This run uses the ASAP7 PDK with modified .lib files. The gates' delay, capacitance and power values were changed, so the results differ from those of the original ASAP7. The other PDK files (.lef, .gds, wire RC) are unchanged.

<file path="config.mk">
export PLATFORM = asap7
export DESIGN_NAME = div_result_bcd
export DESIGN_NICKNAME = d
export VERILOG_FILES = /design/src/rtl/div_result_bcd.sv
export SDC_FILE = /design/constraint.sdc
export NUM_CORES = 1
export LEC_CHECK = 0
export ABC_AREA = 1
export BUFFER_PORTS_ARGS = -buffer_cell BUFx2_ASAP7_75t_R
export CAP_MARGIN = 5
export CORE_MARGIN = 2
export CORE_UTILIZATION = 64
export CORNER = TC
export CTS_CLUSTER_SIZE = 25
export DETAILED_ROUTE_END_ITERATION = 10
export PLACE_DENSITY = 0.83
export SYNTH_ARGS = -nofsm -noshare
export SYNTH_HDL_FRONTEND = slang
export SYNTH_SLANG_ARGS = --single-unit
export TC_NLDM_LIB_FILES = /design/modified/asap7sc7p5t_AO_RVT_TT_nldm_211120.lib /design/modified/asap7sc7p5t_INVBUF_RVT_TT_nldm_220122.lib /design/modified/asap7sc7p5t_OA_RVT_TT_nldm_211120.lib /design/modified/asap7sc7p5t_SIMPLE_RVT_TT_nldm_211120.lib /design/modified/asap7sc7p5t_SEQ_RVT_TT_nldm_220123.lib
</file>
<file path="constraint.sdc">
# times in ps, capacitances in fF
create_clock -name clk -period 650 [get_ports clk]
set_input_delay 162.5 -clock clk [delete_from_list [all_inputs] [get_ports clk]]
set_output_delay 162.5 -clock clk [all_outputs]
set_load 2 [all_outputs]
</file>
<file path="src/rtl/div_result_bcd.sv">
// Sequential double-dabble converter for a divider's 8-bit quotient/remainder pair.
// Optional divide-by-zero detection is enabled by defining DIV_RESULT_BCD_DBZ_EN.
module div_result_bcd (
    input  logic        clk,
    input  logic        rst,
    input  logic        ena,
    input  logic        in_valid,
    output logic        in_ready,
    input  logic [7:0]  quotient,
    input  logic [7:0]  remainder,
    output logic        out_valid,
    input  logic        out_ready,
    output logic [11:0] q_bcd,
    output logic [11:0] r_bcd,
    output logic        dbz
);

    typedef enum logic [1:0] {IDLE, SHIFT, DONE} state_t;

    state_t      state_reg, state_next;
    logic [2:0]  cnt_reg, cnt_next;
    logic [7:0]  q_bin_reg, q_bin_next;
    logic [7:0]  r_bin_reg, r_bin_next;
    logic [11:0] q_acc_reg, q_acc_next;
    logic [11:0] r_acc_reg, r_acc_next;
    logic [11:0] q_bcd_reg, q_bcd_next;
    logic [11:0] r_bcd_reg, r_bcd_next;
    logic        dbz_reg, dbz_next;

    logic [11:0] q_adj, r_adj;
    logic [11:0] q_step, r_step;

    // Per-digit add-3 correction ahead of each shift
    genvar gi;
    generate
        for (gi = 0; gi < 3; gi++) begin : g_digit
            assign q_adj[gi*4 +: 4] = (q_acc_reg[gi*4 +: 4] >= 4'd5) ?
                                      q_acc_reg[gi*4 +: 4] + 4'd3 : q_acc_reg[gi*4 +: 4];
            assign r_adj[gi*4 +: 4] = (r_acc_reg[gi*4 +: 4] >= 4'd5) ?
                                      r_acc_reg[gi*4 +: 4] + 4'd3 : r_acc_reg[gi*4 +: 4];
        end
    endgenerate

    assign q_step = {q_adj[10:0], q_bin_reg[7]};
    assign r_step = {r_adj[10:0], r_bin_reg[7]};

    always_ff @(posedge clk) begin
        if (rst) begin
            state_reg <= IDLE;
            cnt_reg   <= 3'd0;
            q_bin_reg <= 8'd0;
            r_bin_reg <= 8'd0;
            q_acc_reg <= 12'd0;
            r_acc_reg <= 12'd0;
            q_bcd_reg <= 12'd0;
            r_bcd_reg <= 12'd0;
            dbz_reg   <= 1'b0;
        end else if (ena) begin
            state_reg <= state_next;
            cnt_reg   <= cnt_next;
            q_bin_reg <= q_bin_next;
            r_bin_reg <= r_bin_next;
            q_acc_reg <= q_acc_next;
            r_acc_reg <= r_acc_next;
            q_bcd_reg <= q_bcd_next;
            r_bcd_reg <= r_bcd_next;
            dbz_reg   <= dbz_next;
        end
    end

    always_comb begin
        state_next = state_reg;
        cnt_next   = cnt_reg;
        q_bin_next = q_bin_reg;
        r_bin_next = r_bin_reg;
        q_acc_next = q_acc_reg;
        r_acc_next = r_acc_reg;
        q_bcd_next = q_bcd_reg;
        r_bcd_next = r_bcd_reg;
        dbz_next   = dbz_reg;
        case (state_reg)
            IDLE: begin
                if (in_valid) begin
                    q_bin_next = quotient;
                    r_bin_next = remainder;
                    q_acc_next = 12'd0;
                    r_acc_next = 12'd0;
                    cnt_next   = 3'd0;
`ifdef DIV_RESULT_BCD_DBZ_EN
                    dbz_next   = (quotient == 8'hFF) && (remainder == 8'hFF);
`else
                    dbz_next   = 1'b0;
`endif
                    state_next = SHIFT;
                end
            end
            SHIFT: begin
                q_acc_next = q_step;
                r_acc_next = r_step;
                q_bin_next = {q_bin_reg[6:0], 1'b0};
                r_bin_next = {r_bin_reg[6:0], 1'b0};
                cnt_next   = cnt_reg + 3'd1;
                if (cnt_reg == 3'd7) begin
                    state_next = DONE;
`ifdef DIV_RESULT_BCD_DBZ_EN
                    // The divider's zero-divisor code is reported as all-ones digits
                    q_bcd_next = dbz_reg ? 12'hFFF : q_step;
                    r_bcd_next = dbz_reg ? 12'hFFF : r_step;
`else
                    q_bcd_next = q_step;
                    r_bcd_next = r_step;
`endif
                end
            end
            DONE: begin
                if (out_ready) begin
                    state_next = IDLE;
                end
            end
            default: begin
                state_next = IDLE;
            end
        endcase
    end

    assign in_ready  = (state_reg == IDLE);
    assign out_valid = (state_reg == DONE);
    assign q_bcd     = q_bcd_reg;
    assign r_bcd     = r_bcd_reg;
    assign dbz       = dbz_reg;

endmodule

</file>
<file path="asap7_excerpts/config.mk">
# From asap7/config.mk (excerpt)
# The design's config.mk overrides what is set with ?=.
export DONT_USE_CELLS          = *x1p*_ASAP7* *xp*_ASAP7*
export DONT_USE_CELLS          += SDF* ICG*
export IO_PLACER_H             ?= M4
export IO_PLACER_V             ?= M5
export MIN_ROUTING_LAYER       ?= M2
export MIN_CLK_ROUTING_LAYER   ?= M4
export MAX_ROUTING_LAYER       ?= M7
</file>
<file path="asap7_excerpts/tech.lef">
# From asap7/lef/asap7_tech_1x_201209.lef (excerpt)
LAYER M1
  TYPE ROUTING ;
  DIRECTION VERTICAL ;
  PITCH 0.036 ;
  WIDTH 0.018 ;
END M1
LAYER M2
  TYPE ROUTING ;
  DIRECTION HORIZONTAL ;
  WIDTH 0.018 ;
  PITCH 0.045 0.036 ;
END M2
LAYER M3
  TYPE ROUTING ;
  DIRECTION VERTICAL ;
  PITCH 0.036 ;
  WIDTH 0.018 ;
END M3
LAYER M4
  TYPE ROUTING ;
  DIRECTION HORIZONTAL ;
  PITCH 0.048 ;
  WIDTH 0.024 ;
END M4
LAYER M5
  TYPE ROUTING ;
  DIRECTION VERTICAL ;
  PITCH 0.048 ;
  WIDTH 0.024 ;
END M5
LAYER M6
  TYPE ROUTING ;
  DIRECTION HORIZONTAL ;
  PITCH 0.064 ;
  WIDTH 0.032 ;
END M6
LAYER M7
  TYPE ROUTING ;
  DIRECTION VERTICAL ;
  PITCH 0.064 ;
  WIDTH 0.032 ;
  TYPE ROUTING ;
  DIRECTION VERTICAL ;
END M7
# From asap7/lef/asap7sc7p5t_28_R_1x_220121a.lef (excerpt)
SITE asap7sc7p5t
  CLASS CORE ;
  SIZE 0.054 BY 0.270 ;
END asap7sc7p5t
</file>
<file path="asap7_excerpts/setRC.tcl">
# From asap7/setRC.tcl (excerpt)
# kohm/um and fF/um, for estimates until the routed wires are extracted.
set_layer_rc -layer M2 -resistance 4.62311E-02 -capacitance 1.84542E-01
set_layer_rc -layer M3 -resistance 3.63251E-02 -capacitance 1.53955E-01
set_layer_rc -layer M4 -resistance 2.03083E-02 -capacitance 1.89434E-01
set_layer_rc -layer M5 -resistance 1.93005E-02 -capacitance 1.71593E-01
set_layer_rc -layer M6 -resistance 1.18619E-02 -capacitance 1.76146E-01
set_layer_rc -layer M7 -resistance 1.25311E-02 -capacitance 1.47030E-01
set_wire_rc -signal -resistance 3.23151E-02 -capacitance 1.73323E-01
set_wire_rc -clock -resistance 5.13971E-02 -capacitance 1.44549E-01
</file>
<file path="asap7_excerpts/modified/cells.lib">
/* modified .lib: these are not the original PDK's values */
/* An excerpt, not the whole library; the values are the modified ones that the flow read. It holds,
   for a selection of cell families, the type with the most instances after synthesis (run 1). It
   also covers part of the worst setup path after layout (run 1). Delay tables are given for some
   arcs of that path, cut to the rows and columns near its slews and loads. The other tables are
   samples, cut to their first index points. Units and nominal conditions, the same in each file,
   are given once. Everything else is left out. */
/* /design/modified/asap7sc7p5t_AO_RVT_TT_nldm_211120.lib (modified) */
library (asap7sc7p5t_AO_RVT_TT_nldm_211120) {
  delay_model : table_lookup;
  capacitive_load_unit (1,ff);
  leakage_power_unit : "1pW";
  time_unit : "1ps";
  voltage_unit : "1V";
  nom_voltage : 0.7;
  lu_table_template (delay_template_7x7_x1) {
    variable_1 : input_net_transition;
    variable_2 : total_output_net_capacitance;
  }
  cell (AOI21x1_ASAP7_75t_R) {
    area : 0.11664;
    leakage_power () {
      value : 88.8713;
    }
    pin (Y) {
      direction : output;
      function : "(!A1 * !B) + (!A2 * !B)";
      timing () {
        related_pin : "A1";
        timing_sense : negative_unate;
        timing_type : combinational;
        cell_rise (delay_template_7x7_x1) {
          index_1 ("5, 10");
          index_2 ("0.36, 0.72, 1.44");
          values ( \
            "11.7603, 13.9596, 18.1856", \
            "13.5554, 15.7339, 19.9851" \
          );
        }
      }
    }
    pin (A1) {
      direction : input;
      capacitance : 1.31277;
      rise_capacitance : 1.29662;
      fall_capacitance : 1.31277;
    }
    pin (A2) {
      direction : input;
      capacitance : 1.13668;
      rise_capacitance : 1.13668;
      fall_capacitance : 1.13571;
    }
    pin (B) {
      direction : input;
      capacitance : 1.33856;
      rise_capacitance : 1.33856;
      fall_capacitance : 1.33623;
    }
  }
}
/* /design/modified/asap7sc7p5t_INVBUF_RVT_TT_nldm_220122.lib (modified) */
library (asap7sc7p5t_INVBUF_RVT_TT_nldm_211120) {
  lu_table_template (delay_template_7x7_x1) {
    variable_1 : input_net_transition;
    variable_2 : total_output_net_capacitance;
  }
  cell (BUFx2_ASAP7_75t_R) {
    area : 0.0729;
    leakage_power () {
      value : 64.1202;
    }
    pin (Y) {
      direction : output;
      function : "A";
      timing () {
        related_pin : "A";
        timing_sense : positive_unate;
        timing_type : combinational;
        cell_fall (delay_template_7x7_x1) {
          index_1 ("20, 40");
          index_2 ("1.44, 2.88, 5.76");
          values ( \
            "40.5183, 45.5925, 54.4264", \
            "51.4612, 56.8167, 65.7997" \
          );
        }
      }
    }
    pin (A) {
      direction : input;
      capacitance : 0.502222;
      rise_capacitance : 0.502222;
      fall_capacitance : 0.502176;
    }
  }
  cell (INVx1_ASAP7_75t_R) {
    area : 0.04374;
    leakage_power () {
      value : 29.1605;
    }
    pin (Y) {
      direction : output;
      function : "!A";
    }
    pin (A) {
      direction : input;
      capacitance : 0.632327;
      rise_capacitance : 0.632327;
      fall_capacitance : 0.63204;
    }
  }
  cell (INVx2_ASAP7_75t_R) {
    area : 0.05832;
    pin (Y) {
      direction : output;
      function : "!A";
      timing () {
        related_pin : "A";
        timing_sense : negative_unate;
        timing_type : combinational;
        cell_rise (delay_template_7x7_x1) {
          index_1 ("80, 160");
          index_2 ("5.76, 11.52, 23.04");
          values ( \
            "48.3874, 68.4136, 98.3972", \
            "66.374, 94.084, 134.249" \
          );
        }
      }
    }
    pin (A) {
      direction : input;
      capacitance : 1.21667;
      rise_capacitance : 1.21667;
      fall_capacitance : 1.21544;
    }
  }
}
/* /design/modified/asap7sc7p5t_OA_RVT_TT_nldm_211120.lib (modified) */
library (asap7sc7p5t_OA_RVT_TT_nldm_211120) {
  lu_table_template (delay_template_7x7_x1) {
    variable_1 : input_net_transition;
    variable_2 : total_output_net_capacitance;
  }
  power_lut_template (power_template_7x7_x1) {
    variable_1 : input_transition_time;
    variable_2 : total_output_net_capacitance;
  }
  cell (OA21x2_ASAP7_75t_R) {
    area : 0.10206;
    leakage_power () {
      value : 72.907;
    }
    pin (Y) {
      direction : output;
      function : "(A1 * B) + (A2 * B)";
      timing () {
        related_pin : "A1";
        timing_sense : positive_unate;
        timing_type : combinational;
        cell_rise (delay_template_7x7_x1) {
          index_1 ("5, 10");
          index_2 ("1.44, 2.88");
          values ( \
            "22.297, 26.1955", \
            "23.9047, 27.8005" \
          );
        }
      }
      internal_power () {
        related_pin : "B";
        when : "(!A1 * A2)";
        rise_power (power_template_7x7_x1) {
          index_1 ("5, 10");
          index_2 ("1.44, 2.88, 5.76");
          values ( \
            "0.326101, 0.341859, 0.357848", \
            "0.319149, 0.334432, 0.350829" \
          );
        }
      }
    }
    pin (A1) {
      direction : input;
      capacitance : 0.549137;
      rise_capacitance : 0.541674;
      fall_capacitance : 0.549137;
    }
    pin (A2) {
      direction : input;
      capacitance : 0.579042;
      rise_capacitance : 0.578085;
      fall_capacitance : 0.579042;
    }
    pin (B) {
      direction : input;
      capacitance : 0.566927;
      rise_capacitance : 0.566927;
      fall_capacitance : 0.55946;
    }
  }
}
/* /design/modified/asap7sc7p5t_SIMPLE_RVT_TT_nldm_211120.lib (modified) */
library (asap7sc7p5t_SIMPLE_RVT_TT_nldm_211120) {
  lu_table_template (delay_template_7x7_x1) {
    variable_1 : input_net_transition;
    variable_2 : total_output_net_capacitance;
  }
  power_lut_template (power_template_7x7_x1) {
    variable_1 : input_transition_time;
    variable_2 : total_output_net_capacitance;
  }
  cell (AND2x2_ASAP7_75t_R) {
    area : 0.08748;
    leakage_power () {
      value : 65.9058;
    }
    pin (Y) {
      direction : output;
      function : "(A * B)";
      timing () {
        related_pin : "A";
        timing_sense : positive_unate;
        timing_type : combinational;
        cell_rise (delay_template_7x7_x1) {
          index_1 ("5, 10, 20");
          index_2 ("1.44, 2.88, 5.76");
          values ( \
            "19.8178, 23.4722, 29.8214", \
            "21.0531, 24.6965, 31.0701", \
            "23.4076, 27.0447, 33.402" \
          );
        }
      }
    }
    pin (A) {
      direction : input;
      capacitance : 0.584824;
      rise_capacitance : 0.584824;
      fall_capacitance : 0.568825;
    }
    pin (B) {
      direction : input;
      capacitance : 0.63685;
      rise_capacitance : 0.63649;
      fall_capacitance : 0.63685;
    }
  }
  cell (NAND2x1_ASAP7_75t_R) {
    area : 0.08748;
    leakage_power () {
      value : 38.3189;
    }
    pin (Y) {
      direction : output;
      function : "(!A) + (!B)";
      timing () {
        related_pin : "A";
        timing_sense : negative_unate;
        timing_type : combinational;
        cell_rise (delay_template_7x7_x1) {
          index_1 ("5, 10");
          index_2 ("0.72, 1.44");
          values ( \
            "10.4809, 13.4747", \
            "12.2134, 15.3055" \
          );
        }
      }
      internal_power () {
        related_pin : "B";
        rise_power (power_template_7x7_x1) {
          index_1 ("5, 10, 20");
          index_2 ("0.72, 1.44, 2.88");
          values ( \
            "0.341255, 0.35483, 0.365825", \
            "0.32783, 0.338466, 0.350768", \
            "0.314549, 0.322641, 0.3349" \
          );
        }
      }
    }
    pin (A) {
      direction : input;
      capacitance : 1.20802;
      rise_capacitance : 1.20802;
      fall_capacitance : 1.16384;
    }
    pin (B) {
      direction : input;
      capacitance : 1.2082;
      rise_capacitance : 1.20639;
      fall_capacitance : 1.2082;
    }
  }
  cell (NOR2x1_ASAP7_75t_R) {
    area : 0.08748;
    leakage_power () {
      value : 46.7758;
    }
    pin (Y) {
      direction : output;
      function : "(!A * !B)";
      timing () {
        related_pin : "B";
        timing_sense : negative_unate;
        timing_type : combinational;
        cell_fall (delay_template_7x7_x1) {
          index_1 ("40, 80");
          index_2 ("0.72, 1.44");
          values ( \
            "16.3478, 20.9446", \
            "21.6016, 27.7777" \
          );
        }
      }
    }
    pin (A) {
      direction : input;
      capacitance : 1.0314;
      rise_capacitance : 0.992655;
      fall_capacitance : 1.0314;
    }
    pin (B) {
      direction : input;
      capacitance : 1.0477;
      rise_capacitance : 1.0477;
      fall_capacitance : 1.04515;
    }
  }
  cell (OR3x1_ASAP7_75t_R) {
    area : 0.08748;
    leakage_power () {
      value : 40.5025;
    }
    pin (Y) {
      direction : output;
      function : "(A) + (B) + (C)";
      timing () {
        related_pin : "A";
        timing_sense : positive_unate;
        timing_type : combinational;
        cell_rise (delay_template_7x7_x1) {
          index_1 ("5, 10, 20");
          index_2 ("0.72, 1.44");
          values ( \
            "20.7553, 25.5294", \
            "23.3694, 28.1344", \
            "27.8544, 32.631" \
          );
        }
      }
    }
    pin (A) {
      direction : input;
      capacitance : 0.65066;
      rise_capacitance : 0.65066;
      fall_capacitance : 0.648353;
    }
    pin (B) {
      direction : input;
      capacitance : 0.608368;
      rise_capacitance : 0.595917;
      fall_capacitance : 0.608368;
    }
    pin (C) {
      direction : input;
      capacitance : 0.608683;
      rise_capacitance : 0.59507;
      fall_capacitance : 0.608683;
    }
  }
  cell (TIELOx1_ASAP7_75t_R) {
    area : 0.04374;
    leakage_power () {
      value : 1.25825;
    }
    pin (L) {
      direction : output;
      function : "0";
    }
  }
}
/* /design/modified/asap7sc7p5t_SEQ_RVT_TT_nldm_220123.lib (modified) */
library (asap7sc7p5t_SEQ_RVT_TT_nldm_220123) {
  lu_table_template (delay_template_7x7) {
    variable_1 : input_net_transition;
    variable_2 : total_output_net_capacitance;
  }
  power_lut_template (passive_power_template_7x1) {
    variable_1 : input_transition_time;
  }
  cell (DFFHQNx1_ASAP7_75t_R) {
    area : 0.2916;
    leakage_power () {
      value : 121.761;
    }
    pin (QN) {
      direction : output;
      function : "IQN";
      timing () {
        related_pin : "CLK";
        timing_sense : non_unate;
        timing_type : rising_edge;
        cell_fall (delay_template_7x7) {
          index_1 ("40, 80");
          index_2 ("5.76, 11.52");
          values ( \
            "127.942, 160.154", \
            "140.03, 172.229" \
          );
        }
      }
    }
    pin (CLK) {
      direction : input;
      capacitance : 0.422515;
      rise_capacitance : 0.422276;
      fall_capacitance : 0.422515;
      internal_power () {
        when : "(!D * !QN)";
        fall_power (passive_power_template_7x1) {
          index_1 ("5, 10, 20");
          values ( \
            "0.906662, 0.90124, 0.891919" \
          );
        }
      }
    }
    pin (D) {
      direction : input;
      capacitance : 0.497352;
      rise_capacitance : 0.497352;
      fall_capacitance : 0.494578;
    }
    ff (IQN,IQNN) {
      clocked_on : "CLK";
      next_state : "!D";
    }
  }
}
</file>
# results with the modified .lib
Word level (Yosys, flattened, before mapping):

Index checks and enable logic that the tools add are counted.

* input port bits: 21
* flip-flop bits (word level): 69
* word-level logic and storage cells: 51
* output and inout port bits: 27

* reductions and logical operators: 5
* $lt $le $gt $ge: 6
* multiplexer cells: 19
* equal/unequal tests: 6
* add/subtract/negate cells: 7

Operators by type and width (count)
* $pmux W12 S2: 2
* $pmux W8 S2: 2
* $ge A4 B3 Y1 const B: 6
* $add A4 B2 Y4 const B: 4
* $mux W4: 4
* $mux W8: 2
* $mux W12: 1
* $mux W3: 3
* $add A3 B2 Y3 const B: 2
* $mux W2: 3
* $pmux W2 S3: 1
* $pmux W3 S2: 1
* $reduce_and A3 Y1: 2
* $ne A2 B2 Y1 const B: 2
* $reduce_and A4 Y1: 1
* $add A3 B1 Y3 const B: 1
* $eq A3 B3 Y1 const B: 1
* $eq A2 B1 Y1 const B: 1
* $eq A2 B2 Y1 const B: 1
* $logic_not A2 Y1: 1
* $ne A2 B1 Y1 const B: 1
* $reduce_bool A2 Y1: 1

Depth between registers and ports, before layout:

Gate-level depths: netlist (run 1).

* depth in word-level cells: 3
* mapped depth: 10
* depth with buffers taken out: 8

Least setup slack after synthesis (run 1):

No wires, ideal clock.

* path type: input to register
* from: in in_valid
* to: reg r_acc_reg[2]
* path buffers: 1
* data required time: 617.5 ps
* arrival: 348.3 ps
* stages: 8
* library setup time: 32.5 ps
* path slack: 269.3 ps
* cells stage by stage: OAI21x1 NOR2x2 INVx5 BUFx12f NAND2x1 INVx1 OAI21x1 INVx1

* longest elaborated chain between the ends: 2

RTL lines
* start, declared: RTL line 7 `input logic in_valid,`
* $ne A2 B2 Y1 (no line)
* $reduce_and A3 Y1 (no line)
* end signal, assigned: RTL line 64 `r_acc_reg <= r_acc_next;`
* end, declared: RTL line 25 `logic [11:0] r_acc_reg, r_acc_next;`

No other way between the ends.
A chain may end at the register's enable or synchronous reset.

Worst setup path after layout (run 1):

* from: reg state_reg[0]
* to: out out_valid

* longest elaborated chain between the ends: 1

RTL lines
* start, declared: RTL line 20 `state_t state_reg, state_next;`
* start signal, assigned: RTL line 59 `state_reg <= state_next;`
* $eq A2 B2 Y1: RTL line 127 `assign out_valid = (state_reg == DONE);`
* end, declared: RTL line 11 `output logic out_valid,`

No other way between the ends.

The excerpt's cells in the synthesized netlist (run 1):

Cells by type
* NAND2x1: count 108, area 9.448 um^2
* DFFHQNx1: count 69, area 20.120 um^2
* INVx1: count 61, area 2.668 um^2
* NOR2x1: count 41, area 3.587 um^2
* OA21x2: count 38, area 3.878 um^2
* AND2x2: count 31, area 2.712 um^2
* BUFx2: count 17, area 1.239 um^2
* AOI21x1: count 13, area 1.516 um^2
* OR3x1: count 1, area 0.087 um^2
* INVx2: count 1, area 0.058 um^2
* TIELOx1: count 1, area 0.044 um^2
* types not in the excerpt (15): count 102, area 12.028 um^2
* all cells: count 483, area 57.387 um^2

Worst setup path after layout (run 1), arc by arc:

With extracted wires. A load is pins plus wire; the timer also models wire resistance, so a delay can differ from the table's value at that load.

* path type: register to output
* launch clock arrival: 110.5 ps

Arcs
* DFFHQNx1: pins CLK -> QN, edge in and out rise -> fall, input wire delay 0.0 ps, input transition 49.9 ps, output load 6.76 fF, cell delay 136.3 ps, output arrival 246.8 ps
* INVx2: pins A -> Y, edge in and out fall -> rise, input wire delay 0.5 ps, input transition 95.8 ps, output load 5.81 fF, cell delay 52.0 ps, output arrival 299.3 ps
* NOR2x1: pins B -> Y, edge in and out rise -> fall, input wire delay 0.4 ps, input transition 61.4 ps, output load 0.71 fF, cell delay 19.1 ps, output arrival 318.7 ps
* BUFx2: pins A -> Y, edge in and out fall -> fall, input wire delay 0.1 ps, input transition 33.4 ps, output load 2.30 fF, cell delay 50.9 ps, output arrival 369.7 ps

* arrival: 369.9 ps
* data required time: 487.5 ps
* path slack: 117.6 ps

# results with the modified .lib
==> results.md, run 1 <==
- After layout, the minimum clock period comes to 532.4 ps.
- The logic depth of the worst register-to-register path is 7.
- The count of clock tree sinks is 69.
- The capturing element type of the critical path is an output pin.
- Between clock sinks in the finished design, the worst skew comes to 8.969 ps.
- Across all hold checks on the routed design, the worst slack comes to 71.57 ps.
- The mean number of vias per cell is 6.238.
- The beginning of the worst register-to-register path is state_reg[1]$_SDFFE_PP0P_.
- The clock transition at the registers of the reported paths is 55 ps.
- The first global-routing pass estimated 1.601 mm of wire.
- Tracing the worst setup path back leads to its startpoint at state_reg[0]$_SDFFE_PP0P_.
- The total of flip-flops plus latches after synthesis is 69.
- The startpoint type of the worst setup path is a flip-flop.
- Max-cap violations in this run came to 0.
- TritonCTS built the clock tree.
- The worst hold path passes through 3 cells.
- The number of warnings reported in the yosys synthesis log is 1.
- The number of nets with antenna violations after detailed routing is 0.
- In this run the biggest area consumer among cell types represents 35.06% of the synthesized area.
- Of all flip-flops after synthesis, the portion carrying an async set or reset was 0%.
- DFFHQNx1_ASAP7_75t_R takes more of the synthesized area than any other cell.
- Derived from the worst setup path, the maximum achievable clock frequency is 1878 MHz.
- The worst slew margin relative to its limit is 43.36%.
- Summed over all layers, the global routing overflow is 0.
- The floorplan has 34 rows.
- After layout, the worst setup slack is 117.6 ps.
- After detailed routing, the average wire length per cell comes to 1.612 µm.
- After synthesis, flip-flops and latches occupy 35.06% of the total area.
- The total count of max-transition violations in the final report is 0.
- The worst supply voltage drop on vdd is 1.838 mV.
- Routability-driven placement finished with a final weighted congestion of 0.5515.
- By startpoint and endpoint, the worst setup path is classified as reg2out.
- The cell with the most instances after synthesis is NAND2x1_ASAP7_75t_R.
- For this design, the CTS-stage hold fixing added 0 buffers.
- The mean area per synthesized cell is 0.1188 µm².
- The placeable core area is 86.26 µm².
- The quantity of gates resized following cts is 0.
- The analysis attributes to cell leakage a power of 27.64 nW.
- From synthesis to final layout, the design area changed by 7.596%.
- For this run, global-route usage on M4 was measured as 2.556%.
- The number of clock buffers added by TritonCTS is 9.
- The synthesized-area fraction occupied by ao, oa, aoi and oai cells is 19.66%.
- The global routing stage identified its most utilized layer as M2.
- The synthesized netlist occupies a cell area of 57.39 µm².
- The worst hold-check path type is in2reg.
- The via count of the first global-routing pass came to 3593.
- The placement-stage worst setup slack is 149.5 ps.
- Setup repair after global routing left no endpoint under its margin.
- At the worst endpoint, the arrival time is 370 ps.
- The number of design-rule violations left by the first detailed-router iteration is 94.
- The number of nets in the final layout is 536.
- Once the floorplan was initialized, standard cells occupied 66.53% of the core.
- In the global route stage, M3 resource usage came out at 13.34%.
- The routed layout has 3668 vias.
- Synthesis produced a netlist whose cell count is 483.
- The final routed DRC violation total is 0.
- The transition at the pin with the smallest max-transition slack is 181.2 ps.
- The flow ran to the end, and the final reports show no timing, DRC or antenna violations.
- The worst path uses 81.91% of the clock period.
- The basic-gate share of the synthesized area counting and, or, nand and nor cells is 35.21%.
- After detailed routing, the total wire length is 948 µm.
- 48 I/O pins were placed.
- By count the netlist is led by 108 x NAND2x1_ASAP7_75t_R, 69 x DFFHQNx1_ASAP7_75t_R, 61 x INVx1_ASAP7_75t_R.
- Once the clock tree was built, the setup fixing pass inserted 0 buffers.
- The summed negative setup slack over all endpoints is 0 ps.
- The master cell of the clock root buffer is BUFx2_ASAP7_75t_R.
- The startpoint of the tightest hold check path is quotient[0].
- Of all nets on the critical path, the largest fanout is 5.
- Of the cells placed in the final design, the portion with a size suffix greater than 1 is 28.08%.
- The count of port buffers added during placement is 46.
- The number of search-and-repair iterations in the first detailed-routing pass is 3.
- The number of cells after detailed placement is 572.
- Data on the critical path is required at its endpoint by 488 ps.
- Synthesis produced a netlist with a net count of 504.
- The vertical die dimension is 13.47 µm.
- The total number of H-tree levels is 3.
- The pin count of the biggest net entering global routing is 37.
- Setup violations remaining at the end of the flow were counted as 0.
- The fraction of the mapped netlist area in adder cells is 0%.
- Global routing used 14.24% of the available M2 tracks.
- In this run the power density over the cells is 5420 nW/µm².
- The die covers 181.4 µm².
- The half-perimeter wire length after detailed placement is 698 µm.
- The count of non-filler cells in the finished layout is 588.
- The prevailing post-synth register cell is DFFHQNx1_ASAP7_75t_R.
- The combinational family with the most area after synthesis is simple AND/OR/NAND/NOR gates.
- The final hold violation count is 0.
- The number of diodes added for antenna fixing is 0.
- The share of the synthesized netlist area taken by xor and xnor gates is 0%.
- The number of different library cells used by synthesis comes to 26.
- The clock latency on the worst-skew pair is 112 ps.
- The maximum clock insertion buffer count is 2.
- Ranked by total cell area, the synthesized netlist is headed by DFFHQNx1_ASAP7_75t_R 35%, NAND2x1_ASAP7_75t_R 16%, OAI21x1_ASAP7_75t_R 7.5%.
- For this run, the total global-route usage over all layers was measured as 6.653%.
- For this run, the share of the core covered by cells in the final layout is 71.59%.
- The die extent in x is 13.47 µm.
power breakdown:
group	total, mW	switching [mW]	internal [mW]
Sequential	0.205	0.00263	0.202
Combinational	0.0342	0.0165	0.0177
Clock	0.0957	0.0391	0.0567
Total	0.335	0.0582	0.276
per-layer routing:
| metal | vias to the layer above | wire length, µm |
|---|---|---|
| M1 | 1566 | - |
| M2 | 1931 | 387 |
| M3 | 143 | 459 |
| M4 | 28 | 72 |
| M5 | 0 | 29 |
| M6 | 0 | 0 |
| M7 | - | 0 |
layout make-up:
type	count	area [µm²]
clock buffers	15	1.298
clock inverters	1	0.05832
fillers	503	24.51
inverters	65	2.989
multi-input cells	319	31.49
flip-flops and latches	69	20.12
well taps	68	1.983
tie cells	1	0.04374
repair buffers	50	3.762
critical path, cell delays in order, from the launching register on:
cell,delay (ps)
DFFHQNx1_ASAP7_75t_R,136
INVx2_ASAP7_75t_R,52
NOR2x1_ASAP7_75t_R,19
BUFx2_ASAP7_75t_R,51
per-stage QoR:
step           power, mW  area [µm²]
2_1_floorplan     0.2457       57.39
5_1_grt           0.3407       61.75
6_report          0.3346       61.75
4_1_cts           0.3352       61.75
3_5_place_dp      0.2481       60.39
3_3_place_gp      0.2479       60.39
kinds of logic (layout without fill, tap and decap cells):
| family | Yosys count | count (layout) |
|---|---|---|
| buffers and inverters | 94 | 131 |
| flip-flops | 69 | 69 |
| AO/OA/AOI/OAI | 99 | 99 |
| other | 1 | 1 |
| AND/OR/NAND/NOR | 220 | 220 |
layout by cell type, fill, tap and decap left out, drive strengths merged:
cell type and count:
OA211 1, OAI21 37, AND3 24, AND2 31, AND4 1, INV 66
DFFHQN 69, AOI21 13, OR3 1, NOR3 5, NAND3 4, BUF 65
NOR2 44, OAI22 10, OA21 38, TIELO 1, NAND2 110
worst paths after layout:
path                          endpoint  slack (ps)
max                          out_valid         118
min          q_bin_reg[0]$_SDFFE_PP0P_          72
max reg2reg      q_bcd[8]$_SDFFE_PP0P_         158
min reg2reg      q_bcd[7]$_SDFFE_PP0P_          89
Note: power is estimated with default switching activity, not from simulation.
==> inputs of run 2 (changes only) <==
--- a/config.mk
+++ b/config.mk
@@ -9,11 +9,11 @@
 export BUFFER_PORTS_ARGS = -buffer_cell BUFx2_ASAP7_75t_R
 export CAP_MARGIN = 5
 export CORE_MARGIN = 2
-export CORE_UTILIZATION = 64
+export CORE_UTILIZATION = 54
 export CORNER = TC
 export CTS_CLUSTER_SIZE = 25
 export DETAILED_ROUTE_END_ITERATION = 10
-export PLACE_DENSITY = 0.83
+export PLACE_DENSITY = 0.75
 export SYNTH_ARGS = -nofsm -noshare
 export SYNTH_HDL_FRONTEND = slang
 export SYNTH_SLANG_ARGS = --single-unit
==> constraint.sdc (replaced) <==
# times in ps, capacitances in fF
create_clock -name clk -period 425 [get_ports clk]
set_input_delay 106.25 -clock clk [delete_from_list [all_inputs] [get_ports clk]]
set_output_delay 106.25 -clock clk [all_outputs]
set_load 2 [all_outputs]
# results with the modified .lib
==> run 2 against run 1 <==
  * The run now ends with setup timing unresolved
  * Flip-flop and latch count stayed put
  * Count of clock-buffer cells in the layout is 3 lower
  * Critical path depth stayed put
  * Combinational power is 65% higher
  * Largest cell class unchanged
  * Critical path type unchanged
  * Sequential share of layout area is 0.74 points lower
  * Clock power is 54% higher
  * Die area is 13% higher
==> results.md, run 2 (same netlist as run 1, synthesis figures left out) <==
- The number of search-and-repair iterations in the first detailed-routing pass is 3 (unchanged).
- The final routed DRC violation total is 0 (unchanged).
- Setup repair after global routing could not meet its margin everywhere.
- The multi-input logic area is 31.49 µm² (unchanged).
- The global routing usage on M2 is 13.81% (-0.43 points).
- The total length of routed M4 wires is 70 µm (-2.8%).
- The M4 usage is 2.215% (-0.34 points).
- The count of non-filler cells in the finished layout is 602 (+2.4%).
- CTS placed an instance of BUFx2_ASAP7_75t_R at the clock tree root.
- The global-route wire length before repair is 1.603 mm (+0.12%).
- The final setup skew is 9.129 ps (+0.1601 ps).
- The placed instance area is 61.27 µm² (+1.4%).
- The layout overhead on the synthesized area is 10.26%.
- The final weighted congestion of routability-driven global placement is 0.5371 (-2.6%).
- The maximum clock rate is 2338 MHz.
- The die footprint is 204.7 µm² (+13%).
- The M2 wire length is 419 µm (+8.3%).
- The count of clock tree sinks is 69 (unchanged).
- The fraction of M3 tracks used by global routing is 10.30% (-3.0 points).
- The worst supply voltage drop on vdd is 3.458 mV (+88%).
- The total count of max-transition violations in the final report is 0 (unchanged).
- The most crowded layer after global routing is M2.
- The maximum clock insertion buffer count came to 2 (unchanged).
- The leakage dissipation is 29.16 nW (+5.5%).
- The clock latency on the worst-skew pair is 112 ps (about the same).
- The logic depth of the worst register-to-register path is 8 (+1).
- The final setup violation count was 2 (+2).
- The number of stages on the worst hold path is 3 (unchanged).
- In this run the worst hold path is classified as in2reg.
- The highest net fanout along the worst path came to 4 (-1).
- The number of cells after detailed placement was 584 (+2.1%).
- The total number of H-tree levels was 3 (unchanged).
- The startpoint type of the worst setup path is a flip-flop.
- The type of the worst setup path is reg2out.
- The number of nets in the final layout is 547 (+2.1%).
- The number of filler instances in the final layout is 563 (+12%).
- The area used by sequential logic in the layout is 20.15 µm² (+0.15%).
- Leaving out fill and tap cells, the most frequent cell in the layout is NAND2x1_ASAP7_75t_R.
- The end-of-flow core utilization came to 62.06% (-9.5 points).
- The transition at the pin with the smallest max-transition slack is 142.8 ps (-38.43 ps).
- The final wirelength was 953 µm (+0.53%).
- The clock transition at the registers of the reported paths is 52 ps (-3 ps).
- The total routing resource utilization after global routing is 5.830% (-0.82 points).
- The final critical-path setup slack is -2.725 ps (-120.3 ps).
- The number of buffers added by the clock tree synthesis step is 9 (unchanged).
- The number of top-level design ports is 48 (unchanged).
- The worst hold margin is 16.66 ps (-54.91 ps).
- The count of port buffers added during placement is 46 (unchanged).
- The mean number of vias per cell came to 6.108 (-2.1%).
- The via count of the first global-routing pass is 3461 (-3.7%).
- The vertical die dimension came to 14.31 µm (+6.2%).
- The floorplan row count is 37 (+8.8%).
- The number of max-cap violations is 0 (unchanged).
- The required time at the worst-slack endpoint is 319 ps (-169 ps).
- For the finished layout, the period the worst path requires is 427.7 ps.
- The capturing element type of the critical path is an output pin.
- The library cells used most frequently in the layout, excluding fill and tap cells, are 108 x NAND2x1_ASAP7_75t_R, 67 x DFFHQNx1_ASAP7_75t_R, 59 x INVx1_ASAP7_75t_R.
- The placeable core area is 102.0 µm² (+18%).
- The data arrival time at the worst-slack endpoint is 321 ps (-48 ps).
- The power density over the cells is 8165 nW/µm² (+51%).
- The number of design-rule violations left by the first detailed-router iteration is 85 (-9.6%).
- The overflow left after global routing was 0 (unchanged).
- The number of diodes added for antenna fixing is 0 (unchanged).
- The detail-routed net length per standard cell was 1.583 µm (-1.8%).
- The run finished, with violations left.
- The final instance area was 63.28 µm² (+2.5%).
- The worst path uses 100.6% of the clock period.
- The pin count of the biggest net entering global routing is 34 (-8.1%).
- The half-perimeter wire length after detailed placement came to 703 µm (+0.72%).
- The TritonCTS clock tree is built.
- The final reports fail on setup timing.
- The detailed-routed wire length on M3 came to 426 µm (-7.2%).
- The die extent in x came to 14.31 µm (+6.2%).
- The final hold violation count came to 0 (unchanged).
- The total number of vias is 3677 (+0.25%).
- The worst slew margin relative to its limit is 55.37% (+12 points).
- The number of nets with antenna violations after detailed routing is 0 (unchanged).
- The share of post-route cells with drive strength above 1 is 29.73% (+1.7 points).
- The starting utilization of the core area is 56.28% (-10 points).
## run 2: cell types whose count changed in the layout (fill, tap and decap cells not counted), sizes merged
| cell | change |
|---|---|
| BUF | +8 |
## run 2: path summary, 6_finish.rpt
kind | slack (ps) | end | start
setup / recovery | -3 | out_valid | state_reg[0]$_SDFFE_PP0P_
hold reg to reg | 89 | q_bcd[8]$_SDFFE_PP0P_ | q_bcd[8]$_SDFFE_PP0P_
setup reg to reg | 8 | q_bcd[4]$_SDFFE_PP0P_ | state_reg[1]$_SDFFE_PP0P_
hold / removal | 17 | q_bin_reg[0]$_SDFFE_PP0P_ | quotient[0]
## run 2: final cells by class
cell class	count	share of cell area, %
clock buffers	12	1.935
clock inverters	1	0.09217
inverters	65	4.816
multi-input cells	319	49.77
flip-flops and latches	69	31.84
well taps	74	3.410
tie cells	1	0.06912
repair buffers	61	8.065
## run 2: repair_timing
action                                  in CTS  in global routing
endpoints found under the setup margin      11                 10
resized for setup                            6                  5
setup buffers                                2                  3
hold buffers                                 0                  0
pin swaps                                    1                  0
## run 2: worst max-delay path: stages, from the launching register on
cell and delay [ps]:
DFFHQNx2_ASAP7_75t_R 127, INVx3_ASAP7_75t_R 27, NOR2x1_ASAP7_75t_R 14, BUFx3_ASAP7_75t_R 40
## run 2: metal layers
layer,part of all wire (%),vias to the layer above
M6,0,0
M3,45,139
M2,44,1921
M1,-,1585
M5,3.9,0
M7,0,-
M4,7.3,32
## run 2: power breakdown
part	switching [mW]	internal (mW)
Clock	0.0582	0.0890
Sequential	0.00392	0.309
Combinational	0.0259	0.0307
Total	0.0880	0.429
## run 2: stage by stage
stage               worst slack (ps)  setup TNS, ps  total power [mW]
finish                        -2.725         -4.475            0.5167
floorplan                      60.09              0            0.3758
detailed placement             2.604              0            0.3816
global route                  -24.51         -49.30            0.5275
global placement               11.96              0            0.3812
CTS                           -18.60         -28.11            0.5179
==> inputs of run 3 (changes only) <==
--- a/config.mk
+++ b/config.mk
@@ -6,14 +6,15 @@
 export NUM_CORES = 1
 export LEC_CHECK = 0
 export ABC_AREA = 1
-export BUFFER_PORTS_ARGS = -buffer_cell BUFx2_ASAP7_75t_R
 export CAP_MARGIN = 5
+export CORE_ASPECT_RATIO = 0.7
 export CORE_MARGIN = 2
-export CORE_UTILIZATION = 54
+export CORE_UTILIZATION = 57
 export CORNER = TC
 export CTS_CLUSTER_SIZE = 25
 export DETAILED_ROUTE_END_ITERATION = 10
-export PLACE_DENSITY = 0.75
+export DONT_BUFFER_PORTS = 1
+export PLACE_DENSITY = 0.74
 export SYNTH_ARGS = -nofsm -noshare
 export SYNTH_HDL_FRONTEND = slang
 export SYNTH_SLANG_ARGS = --single-unit
# results with the modified .lib
==> run 3 against run 2 <==
  * Cell count decreased by 9.3%
  * Hold slack got worse by 6.3 ps
  * Fmax up 2.4%
  * Global-route usage is 0.50 points higher
  * Setup slack better by 10 ps
  * Critical path depth decreased by 1
  * Sequential power about the same
  * Non-clock buffer count shrank 45
  * Count of clock-buffer cells in the layout unchanged
  * The flow now finishes without violations
  * Routed wire length is 6.3% higher
  * Via count shrank 1.7%
==> results.md, run 3 (same netlist as run 1, synthesis figures left out) <==
- The logic depth of the worst register-to-register path is 8 (unchanged).
- The placeable core area is 96.67 µm² (-5.2%).
- The startpoint type of the worst setup path is a flip-flop.
- The final setup violation count is 0 (-2).
- The count of non-filler cells in the finished layout is 546 (-9.3%).
- The placed instance area came to 57.56 µm² (-6.0%).
- The total power of the final layout is 578.5 µW (+12%).
- The number of search-and-repair iterations in the first detailed-routing pass is 2 (-1).
- Tracing the worst setup path back leads to its startpoint at state_reg[1]$_SDFFE_PP0P_.
- The share of total power in sequential cells is 54.1% (-6.5 points).
- The pin count of the biggest net entering global routing is 34 (unchanged).
- The final weighted congestion of routability-driven global placement came to 0.5434 (+1.2%).
- The end-of-flow core utilization is 62.25% (+0.19 points).
- STA classifies the critical path endpoint as an output pin.
- The overflow left after global routing is 0 (unchanged).
- The final worst-path cycle share was 98.24% (-2.4 points).
- The total number of vias was 3614 (-1.7%).
- The share of post-route cells with drive strength above 1 is 23.66% (-6.1 points).
- The final wirelength is 1.013 mm (+6.3%).
- The final setup skew is 6.896 ps (-2.233 ps).
- The maximum clock rate came to 2395 MHz (+2.4%).
- The summed negative setup slack over all endpoints came to 0 ps (+4.475 ps).
- The clock latency on the worst-skew pair is 112 ps (about the same).
- The final critical-path setup slack is 7.473 ps (+10.20 ps).
- The count of port buffers added during placement came to 0 (-100%).
- The power density over the cells is 9615 nW/µm² (+18%).
- The number of filler instances in the final layout came to 518 (-8.0%).
- Setup repair after global routing could not meet its margin everywhere.
- The type of the worst setup path is reg2out.
- The die extent in x was 15.99 µm (+12%).
- The total number of H-tree levels came to 3 (unchanged).
- The final routed DRC violation total is 0 (unchanged).
- The detail-routed net length per standard cell is 1.855 µm (+17%).
- The worst hold margin is 10.34 ps (-6.323 ps).
- The data arrival time at the worst-slack endpoint is 311 ps (-10 ps).
- The total routing resource utilization after global routing is 6.332% (+0.50 points).
- The placement-stage worst setup slack was 7.816 ps (+5.212 ps).
- The worst slew margin relative to its limit came to 52.26% (-3.1 points).
- The logic gate share of total power is 8.6% (-2.4 points).
- The number of top-level design ports is 48 (unchanged).
- The number of nets in the final layout is 502 (-8.2%).
- The floorplan row count came to 30 (-19%).
- The vertical die dimension was 12.39 µm (-13%).
- The highest net fanout along the worst path is 4 (unchanged).
- The half-perimeter wire length after detailed placement was 724.8 µm (+3.1%).
- The required time at the worst-slack endpoint is 319 ps (about the same).
- The die footprint was 198.2 µm² (-3.2%).
- TritonCTS built the clock tree.
- The reg-to-reg setup timing slack is 12 ps (+3 ps).
- The final instance area was 60.17 µm² (-4.9%).
- The total count of max-transition violations in the final report is 0 (unchanged).
- In the layout the commonest cells are 108 x NAND2x1_ASAP7_75t_R, 68 x DFFHQNx1_ASAP7_75t_R, 59 x INVx1_ASAP7_75t_R.
- The number of buffers added by the clock tree synthesis step is 9 (unchanged).
- The minimum period implied by the final worst setup slack is 417.5 ps (-10.20 ps).
- The area used by sequential logic in the layout was 20.14 µm² (about the same).
- The starting utilization of the core area is 59.37% (+3.1 points).
- The cell-internal power is 482.7 µW (+13%).
- The worst supply voltage drop on vdd was 3.219 mV (-6.9%).
- The clock transition at the registers of the reported paths is 39 ps (-13 ps).
- The number of design-rule violations left by the first detailed-router iteration is 66 (-22%).
- The net switching component of the power was 95.78 µW (+8.9%).
- The number of max-cap violations is 0 (unchanged).
- The clock group share of total power is 37.3% (+8.8 points).
- The slowest stage of the critical path is the DFFHQNx1_ASAP7_75t_R cell.
- The via count of the first global-routing pass is 3467 (+0.17%).
- In this run the worst setup path terminates at out_valid.
- The count of clock tree sinks is 69 (unchanged).
- The most common cell after layout, fill and taps aside is NAND2x1_ASAP7_75t_R.
- The leakage dissipation came to 27.25 nW (-6.6%).
- The global-route wire length before repair is 1.637 mm (+2.1%).
- The mean number of vias per cell is 6.619 (+8.4%).
- The multi-input logic area is 31.55 µm² (+0.19%).
- The run finished with clean final reports.
- The beginning of the worst register-to-register path is state_reg[0]$_SDFFE_PP0P_.
- In this run the clock root is driven by a BUFx4_ASAP7_75t_R.
- The transition at the pin with the smallest max-transition slack is 152.8 ps (+9.948 ps).
- The largest stage delay on the critical path came to 118 ps (-9 ps).
- The fraction of power spent switching nets was 16.56% (-0.47 points).
- The final hold violation count is 0 (unchanged).
- The number of diodes added for antenna fixing came to 0 (unchanged).
- The signal on the critical path passes through BUFx3 > NOR2x2.
- The maximum clock insertion buffer count is 2 (unchanged).
- The number of cells after detailed placement came to 524 (-10%).
- The number of nets with antenna violations after detailed routing was 0 (unchanged).
- The path class of the tightest hold or removal check is in2reg.
- The endpoint identified for the worst register-to-register timing path is r_bcd[10]$_SDFFE_PP0P_.
- The layout overhead on the synthesized area is 4.852%.
-- run 3: cell types whose count changed in the layout (fill, tap and decap cells not counted), moves of 2 or more --
cell,change
INVx3_ASAP7_75t_R,+2
BUFx4_ASAP7_75t_R,+9
BUFx3_ASAP7_75t_R,-4
BUFx2_ASAP7_75t_R,-51
-- run 3: area by class of cell --
type                       instances  share of cell area (%)
tie                                1                 0.07269
tap                               60                   2.908
sequential                        69                   33.46
inverter                          65                   5.040
clock buffer                      12                   2.883
timing repair buffer              16                   2.738
multi-input combinational        319                   52.44
clock inverter                     4                  0.4604
-- run 3: routing by layer --
| layer | vias up | global-route usage, % | routed length (µm) |
|---|---|---|---|
| M7 | - | 0 | 0 |
| M6 | 0 | 0 | 0 |
| M5 | 0 | 1.822 | 38 |
| M4 | 41 | 2.761 | 88 |
| M3 | 160 | 11.93 | 453 |
| M2 | 1915 | 14.33 | 432 |
| M1 | 1498 | - | - |
-- run 3: timing repair --
item                                    CTS  global route
hold buffers                              3             0
endpoints found under the setup margin    8             1
resized for setup                         2             3
endpoints found under the hold margin    11             0
setup buffers                             2             1
-- run 3: power by group through the flow --
stage | clock [mW] | combinational, mW | sequential (mW)
2_1_floorplan | 0 | 0.0497 | 0.326
4_1_cts | 0.217 | 0.0492 | 0.313
3_5_place_dp | 0 | 0.0467 | 0.327
5_1_grt | 0.223 | 0.0516 | 0.313
6_report | 0.216 | 0.0499 | 0.313
3_3_place_gp | 0 | 0.0463 | 0.327
-- run 3: worst min-delay path by stage --
| stage | endpoint | start | depth (start not counted) | slack [ps] |
|---|---|---|---|---|
| 6_report | q_bin_reg[1]$_SDFFE_PP0P_ | quotient[1] | 4 | 10 |
| 4_1_cts | q_bin_reg[1]$_SDFFE_PP0P_ | quotient[1] | 4 | 7 |
| 3_3_place_gp | q_bcd[3]$_SDFFE_PP0P_ | q_bcd[3]$_SDFFE_PP0P_ | 2 | 91 |
| 2_1_floorplan | q_bcd[0]$_SDFFE_PP0P_ | q_bcd[0]$_SDFFE_PP0P_ | 2 | 89 |
| 3_5_place_dp | q_bcd[3]$_SDFFE_PP0P_ | q_bcd[3]$_SDFFE_PP0P_ | 2 | 90 |
| 5_1_grt | q_bin_reg[2]$_SDFFE_PP0P_ | quotient[2] | 4 | 2 |
-- run 3: worst max-delay path, delay by kind of cell (launching register included) --
kind / cells / cell delay (ps)
and+or+nand+nor: 1 / 17
DFF: 1 / 118
buffers and inverters: 1 / 64
